$ cat src/rtl/exec_controller_pkg.sv
// Shared types for the run-control sequencer: run state and instruction-source encodings.
package exec_ctrl_pkg;

  typedef enum logic [1:0] {
    MANUAL = 2'd0,
    AUTO   = 2'd1,
    LOAD   = 2'd2
  } exec_state_t;

  localparam logic INSTR_SRC_ROM = 1'b0;
  localparam logic INSTR_SRC_SW  = 1'b1;

endpackage

$ cat src/rtl/exec_controller_rise_pulse.sv
// Rising-edge detector for a debounced level. History resets to 1 so a held button yields no edge.
module rise_pulse (
  input  logic clk,
  input  logic reset,
  input  logic btn,
  output logic rise
);

  logic btn_q;

  always_ff @(posedge clk) begin
    if (reset) btn_q <= 1'b1;
    else       btn_q <= btn;
  end

  assign rise = btn & ~btn_q;

endmodule

$ cat src/rtl/exec_controller.sv
// Run-control sequencer: manual step / auto run CPU strobe, instruction source select, ROM load.
// Optional macro EXEC_HALT_DETECT_EN adds pc self-jump detection with a sticky halted flag.
module exec_controller
  import exec_ctrl_pkg::*;
#(
  parameter int AUTO_DIV = 25_000_000,
  parameter int ADDR_W   = 15,
  parameter int DATA_W   = 16
) (
  input  logic              clk,
  input  logic              reset,
  input  logic              mode_btn,
  input  logic              step_btn,
  input  logic              initialize,
  input  logic [DATA_W-1:0] switches,
  output logic              cpu_en,
  output logic              cpu_reset,
  output logic              instr_sel,
  output logic              load_we,
  output logic [ADDR_W-1:0] load_addr,
  output logic [DATA_W-1:0] load_data,
  output logic              auto_led
`ifdef EXEC_HALT_DETECT_EN
  ,
  input  logic [ADDR_W-1:0] pc,
  output logic              halted
`endif
);

  localparam int CNT_W = (AUTO_DIV > 1) ? $clog2(AUTO_DIV) : 1;
  localparam logic [CNT_W-1:0] DIV_LAST = CNT_W'(AUTO_DIV - 1);

  exec_state_t       state_q, state_d;
  logic [CNT_W-1:0]  cnt_q, cnt_d;
  logic [ADDR_W-1:0] addr_d;
  logic              en_d, we_d;
  logic              mode_rise, step_rise;
  logic              halt_hit;

  rise_pulse u_mode_rise (.clk(clk), .reset(reset), .btn(mode_btn), .rise(mode_rise));
  rise_pulse u_step_rise (.clk(clk), .reset(reset), .btn(step_btn), .rise(step_rise));

`ifdef EXEC_HALT_DETECT_EN
  logic [ADDR_W-1:0] pc_q;
  logic              chk_q;

  // pc_q holds the pc seen during the strobe; one cycle later the CPU has advanced.
  assign halt_hit = chk_q && (state_q == AUTO) && (pc == pc_q);

  always_ff @(posedge clk) begin
    if (reset) begin
      pc_q   <= '0;
      chk_q  <= 1'b0;
      halted <= 1'b0;
    end else begin
      chk_q <= cpu_en && (state_q == AUTO);
      if (cpu_en) pc_q <= pc;
      if (halt_hit)       halted <= 1'b1;
      else if (mode_rise) halted <= 1'b0;
    end
  end
`else
  assign halt_hit = 1'b0;
`endif

  always_comb begin
    state_d = state_q;
    en_d    = 1'b0;
    we_d    = 1'b0;
    cnt_d   = '0;
    addr_d  = load_addr;
    case (state_q)
      MANUAL: begin
        if (mode_rise)      state_d = AUTO;
        else if (step_rise) en_d    = 1'b1;
      end
      AUTO: begin
        if (mode_rise || halt_hit) begin
          state_d = MANUAL;
        end else if (cnt_q == DIV_LAST) begin
          en_d  = 1'b1;
          cnt_d = '0;
        end else begin
          cnt_d = cnt_q + 1'b1;
        end
      end
      LOAD: begin
        if (!initialize)    state_d = MANUAL;
        else if (step_rise) we_d    = 1'b1;
      end
      default: state_d = MANUAL;
    endcase
    // The write address advances the cycle after each write strobe.
    if (load_we) addr_d = load_addr + 1'b1;
    if (initialize) begin
      state_d = LOAD;
      en_d    = 1'b0;
      cnt_d   = '0;
      if (state_q != LOAD) addr_d = '0;
    end
  end

  always_ff @(posedge clk) begin
    if (reset) begin
      state_q   <= MANUAL;
      cnt_q     <= '0;
      cpu_en    <= 1'b0;
      load_we   <= 1'b0;
      load_addr <= '0;
      load_data <= '0;
      cpu_reset <= 1'b1;
      instr_sel <= INSTR_SRC_SW;
      auto_led  <= 1'b0;
    end else begin
      state_q   <= state_d;
      cnt_q     <= cnt_d;
      cpu_en    <= en_d;
      load_we   <= we_d;
      load_addr <= addr_d;
      if (we_d) load_data <= switches;
      cpu_reset <= (state_d == LOAD);
      instr_sel <= (state_d == AUTO) ? INSTR_SRC_ROM : INSTR_SRC_SW;
      auto_led  <= (state_d == AUTO);
    end
  end

endmodule

$ cat config.mk
export PLATFORM = asap7
export DESIGN_NAME = exec_controller
export DESIGN_NICKNAME = d
export VERILOG_FILES = /design/src/rtl/exec_controller_pkg.sv /design/src/rtl/exec_controller_rise_pulse.sv /design/src/rtl/exec_controller.sv
export SDC_FILE = /design/constraint.sdc
export NUM_CORES = 1
export LEC_CHECK = 0
export BUFFER_PORTS_ARGS = -buffer_cell BUFx2_ASAP7_75t_R
export CAP_MARGIN = 5
export CORE_MARGIN = 1
export CORE_UTILIZATION = 60
export CORNER = BC
export DETAILED_ROUTE_END_ITERATION = 6
export MAX_ROUTING_LAYER = M5
export PLACE_DENSITY = 0.85
export SETUP_SLACK_MARGIN = 30.0
export SLEW_MARGIN = 20
export SYNTH_ARGS = -nofsm -noshare
export SYNTH_HDL_FRONTEND = slang
export SYNTH_SLANG_ARGS = --single-unit
export TNS_END_PERCENT = 1
$ cat constraint.sdc
# times in ps, capacitances in fF
create_clock -name clk -period 310 [get_ports clk]
set_input_delay 15.5 -clock clk [delete_from_list [all_inputs] [get_ports clk]]
set_output_delay 15.5 -clock clk [all_outputs]
set_load 3 [all_outputs]
After elaboration in Yosys (flattened, before gate mapping). Index checks and enable logic that the tools add are counted.

Flip-flop bits (word level): 65. Logic and storage cells: 42. Output and inout port bits: 36.

Equality and inequality tests: 6. Reductions and logical operators: 3. Add/sub/neg operators: 2. Bitwise logic cells: 5. Multiplexer cells: 15.

Operator list (count): two-way mux 15 bit (3); adder 25 x 1 -> 25 bit (second input constant) (1); == test 25 bit (second input constant) (1); adder 15 x 1 -> 15 bit (second input constant) (1); two-way mux 1 bit (7); two-way mux 2 bit (3); OR reduction 5 bit (1); == test 2 x 1 -> 1 bit (second input constant) (2); == test 2 bit (second input constant) (2); one-hot mux 2 bit (2 select lines) (1); NOT 1 bit (3); AND 1 bit (2); logical NOT 2 bit (1); != test 2 bit (second input constant) (1); one-hot mux 1 bit (2 select lines) (1); OR reduction 2 bit (1).

Longest topological paths before layout.
Word-level depth: 7. Mapped depth: 6. Mapped depth without buffers: 4.

Cells and area by module. Synthesis repeated with hierarchy kept, for this count alone.

Cell total of the unflattened synthesis: 296. Area, all modules: 39.191 µm².

By module, submodules not included: exec_controller (cells an instance 290, instances 1, area each 38.083 µm², sequential area each 18.079 µm²); rise_pulse (cells an instance 3, instances 2, area each 0.554 µm², sequential area each 0.292 µm²).

Least setup slack after synthesis. Ideal clock, no wire load.

Path type: register to register. Start: reg cnt_q[0]. End: reg cnt_q[17]. Data arrival time: 178.8 ps. Setup slack: 115.8 ps. Cell stages (with the launch flop): 7. Required time: 294.6 ps. Setup time: 15.4 ps. Cell sequence: DFFHQNx1 -> OR5x1 -> BUFx3 -> NOR3x2 -> BUFx6f -> AO31x2 -> AND4x2.

Cells in the longest elaborated chain, start to end: 2. Elaborated cells on any way between the ends: 3.

Ends and longest elaborated chain: from (decl) (line exec_controller.sv:34) `logic [CNT_W-1:0] cnt_q, cnt_d;`; from (signal assigned) (line exec_controller.sv:116) `cnt_q <= cnt_d;`; parallel branches: the longest is 2 deep, another holds adder 25 x 1 -> 25 bit.

Several ways; the timed one is not identified. A chain may end at the register's enable or synchronous reset.

Final worst setup path.
Start: reg cnt_q[0]. End: reg cnt_q[22].

Same word-level chain as after synthesis.

==> impl_results.md <==
- Chip height: approximately 10 µm
- Fraction of layout cells with a size suffix above 1: 0.458
- Flop pwr share: 0.474
- Adder-cell share of the synthesized area: 0
- Unique masters post-synth: 29
- DR iter-0 viols: 55
- Layout fillers: approximately 320
- Crit path DAT: around 270 ps
- Crit path max fanout: 22
- Synth Net Count: around 340
- Slowest CP cell: OR5x1
- Largest family of logic cells by synthesized area: simple AND/OR/NAND/NOR gates
- Cell Chain, Critical Path: OR5x1 > OR2x2 > OR4x2 > AND4x2
- Ranking of synthesized cells by instance count: DFFHQNx1 (64), INVx1 (56), NAND2x1 (29)
- Largest cells by area after synthesis: DFFHQNx1 (44%), NAND2x1 (5.9%), INVx1 (5.7%)
- Simple-gate share of the synthesized area: 0.307
- Post-route clock period utilization: 0.723
- First-pass detailed-route iteration total: 5
- First-pass GRT wire length: around 1300 µm
- Final setup TNS: 0 ps
- Final #Nets: 432
- Clock sink count: 64
- Root Driver: BUFx2
- Clk pwr share: 0.478
- Routed via count: between 3k and 4k
- I/O pin total: 57
- Die ar.: ~110 µm²
- Final setup viols: 0
- Power per cell area: 12500 mW/mm²
- Wirelength per Cell: roughly 1.6 µm
- Critical Path RT: ~350 ps
- Status: finished, final reports clean
- Slew @ Worst Pin: around 130 ps
- # Post-CTS Setup Buffers: 0
- Crit Path Category: flop to flop
- CP bufs+invs: 0
- Most common cell in the netlist: DFFHQNx1
- Clk slew on worst S/H paths: 24 ps
- Final Core Density: 0.747
- Peak supply drop: 0.00381 V
- Placer congestion estimate: 0.568
- Register area share after synthesis: 0.435
- Starting Density: 0.608
- Min Tclk post-route: roughly 220 ps
- Antenna-violating nets left: 0
- Switching pwr: about 0.00013 W
- Row cnt: 31
- Pleak: about 32 nW
- CP Capture Type: flop
- DRT Wirelength: 774 µm
- Port buffer count: 56
- Worst relative slew slack: 0.607
- Int Power: approximately 0.00053 W
- Post-DP HPWL: 501 µm
- Max Slew Vio Count: 0
- GRT overflow: 0
- Crit path launch type: flop
- Post-route DRC violation count: 0
- Switching Share: 0.201
- Gate power share: 0.048
- Hold Vio Cnt, Final: 0
- Pre-CTS WS: between 80 and 90 ps
- Async S/R FF share, synth: 0
- Htree depth: 3
- Yosys warning count: 1
- XOR/XNOR share of the synthesized area: 0.0340
- Delay-heaviest family, CP: simple AND/OR/NAND/NOR gates
- Unrepaired setup endpoints after global routing: false
- Max-cap viol count: 0
- Die width: approximately 10 µm
- Flops & latches, synth: 64
- Num CTS Buffers: 9
- Complex-gate fraction of the synthesized area: 0.130
- Avg Inst Size Synth: approximately 0.13 µm²
- Yosys top cell by area: DFFHQNx1
- Diode count: 0
- Worst path max stage delay: between 50 and 60 ps
- Core ar.: between 70 and 80 µm²
- Ys flop type: DFFHQNx1
- Area grow syn2layout: 22.8%
- Post-Synthesis Cells: 320
- TritonCTS clock tree: built
- Vias in the first global route: 2933
- Synthesized cell area: 42.9 µm²
- Clock Latency Late Sink: between 40 and 50 ps
- Yosys top cell area share: 0.435
- Largest net degree at the start of global routing: 34
- Via/cell ratio: approximately 6.4
- Max Freq: approximately 4.5 GHz
- Power, Total: ~0.00066 W
- Clock Tree Buf Depth: 2
- Setup slack after layout: around 86 ps
- Final Skew: 3.68 ps
- Min-Delay Path Class: input pin to flop
- All-layer global routing usage: 0.115
placed cells by master (no fill, tap or decap), drive strengths merged:
cell | synthesis | routed
NAND3 | 2 | 2
BUF | 18 | 112
INV | 56 | 57
AOI21 | 1 | 1
DFFHQN | 64 | 64
NOR3 | 2 | 2
AND4 | 19 | 19
OR4 | 13 | 13
AO21 | 5 | 5
NAND2 | 29 | 29
AND2 | 6 | 6
XNOR2 | 5 | 5
OAI21 | 8 | 8
AND3 | 20 | 20
NOR2 | 9 | 9
OR5 | 9 | 9
OR3 | 13 | 13
XOR2 | 4 | 4
OA211 | 17 | 17
OR2 | 11 | 11
AO31 | 9 | 9
logic make-up after synthesis:
| group | Yosys count |
|---|---|
| AND/OR/NAND/NOR | 133 |
| buffers and inverters | 74 |
| flip-flops | 64 |
| AO/OA/AOI/OAI | 40 |
| XOR/XNOR | 9 |
what timing repair did:
action	4_1_cts	5_1_grt
endpoints found under the hold margin	23	0
hold buffers	41	0
resized for setup	0	0
state kept, by name, summed over array words and instances, names as in the netlist:
register and count:
load_addr 15, load_we 1, cpu_reset 1, u_step_rise.btn_q 1
instr_sel 1, cpu_en 1, state_q 1, cnt_q 25
load_data 16, u_mode_rise.btn_q 1, auto_led 1
path summary, 6_finish.rpt:
check / start / end / slack [ps] / cells past startpoint
worst max-delay path: cnt_q[0] / cnt_q[22] / 86 / 4
worst min-delay path: initialize / auto_led / 2 / 4
worst max register to register: cnt_q[0] / cnt_q[22] / 86 / 4
worst min register to register: state_q[1] / auto_led / 40 / 1
worst min-delay path, cell delays in order:
cell	delay (ps)
BUFx2	10
BUFx2	13
INVx1	8
AND4x1	14
cell type report:
| type | instances | area (µm²) | area share |
|---|---|---|---|
| tap | 62 | 1.81 | 0.0343 |
| clock inverter | 1 | 0.0729 | 0.00138 |
| clock buffer | 14 | 2.32 | 0.0440 |
| sequential | 64 | 18.7 | 0.354 |
| timing repair buffer | 98 | 7.16 | 0.136 |
| inverter | 56 | 2.45 | 0.0465 |
| multi-input combinational | 182 | 20.2 | 0.384 |
layer usage:
layer / vias up / GRT usage / routed length, µm
M3: 167 / 0.180 / 395
M2: 1589 / 0.189 / 285
M6: 0 / - / 0
M7: - / - / 0
M1: 1261 / - / -
M5: 0 / 0.0356 / 27
M4: 40 / 0.0268 / 66
stage by stage:
| step | hold WS [ps] | std cells | instance area [µm²] |
|---|---|---|---|
| after CTS | 0.909 | 477 | 52.7 |
| after global placement | 28.8 | 421 | 47.3 |
| final | 1.89 | 477 | 52.7 |
| after detailed placement | 29.2 | 421 | 47.3 |
| after floorplan | 11.9 | 320 | 42.9 |
| after global routing | 0.742 | 477 | 52.7 |
power by group through the flow:
stage               Combinational, W  Sequential, W  Clock, W
finish                     0.0000319       0.000313  0.000316
detailed placement         0.0000201       0.000326         0
global route               0.0000330       0.000313  0.000327
CTS                        0.0000313       0.000313  0.000317
global placement           0.0000199       0.000326         0
floorplan                  0.0000121       0.000326         0
Note: power is estimated with default switching activity, not from simulation.
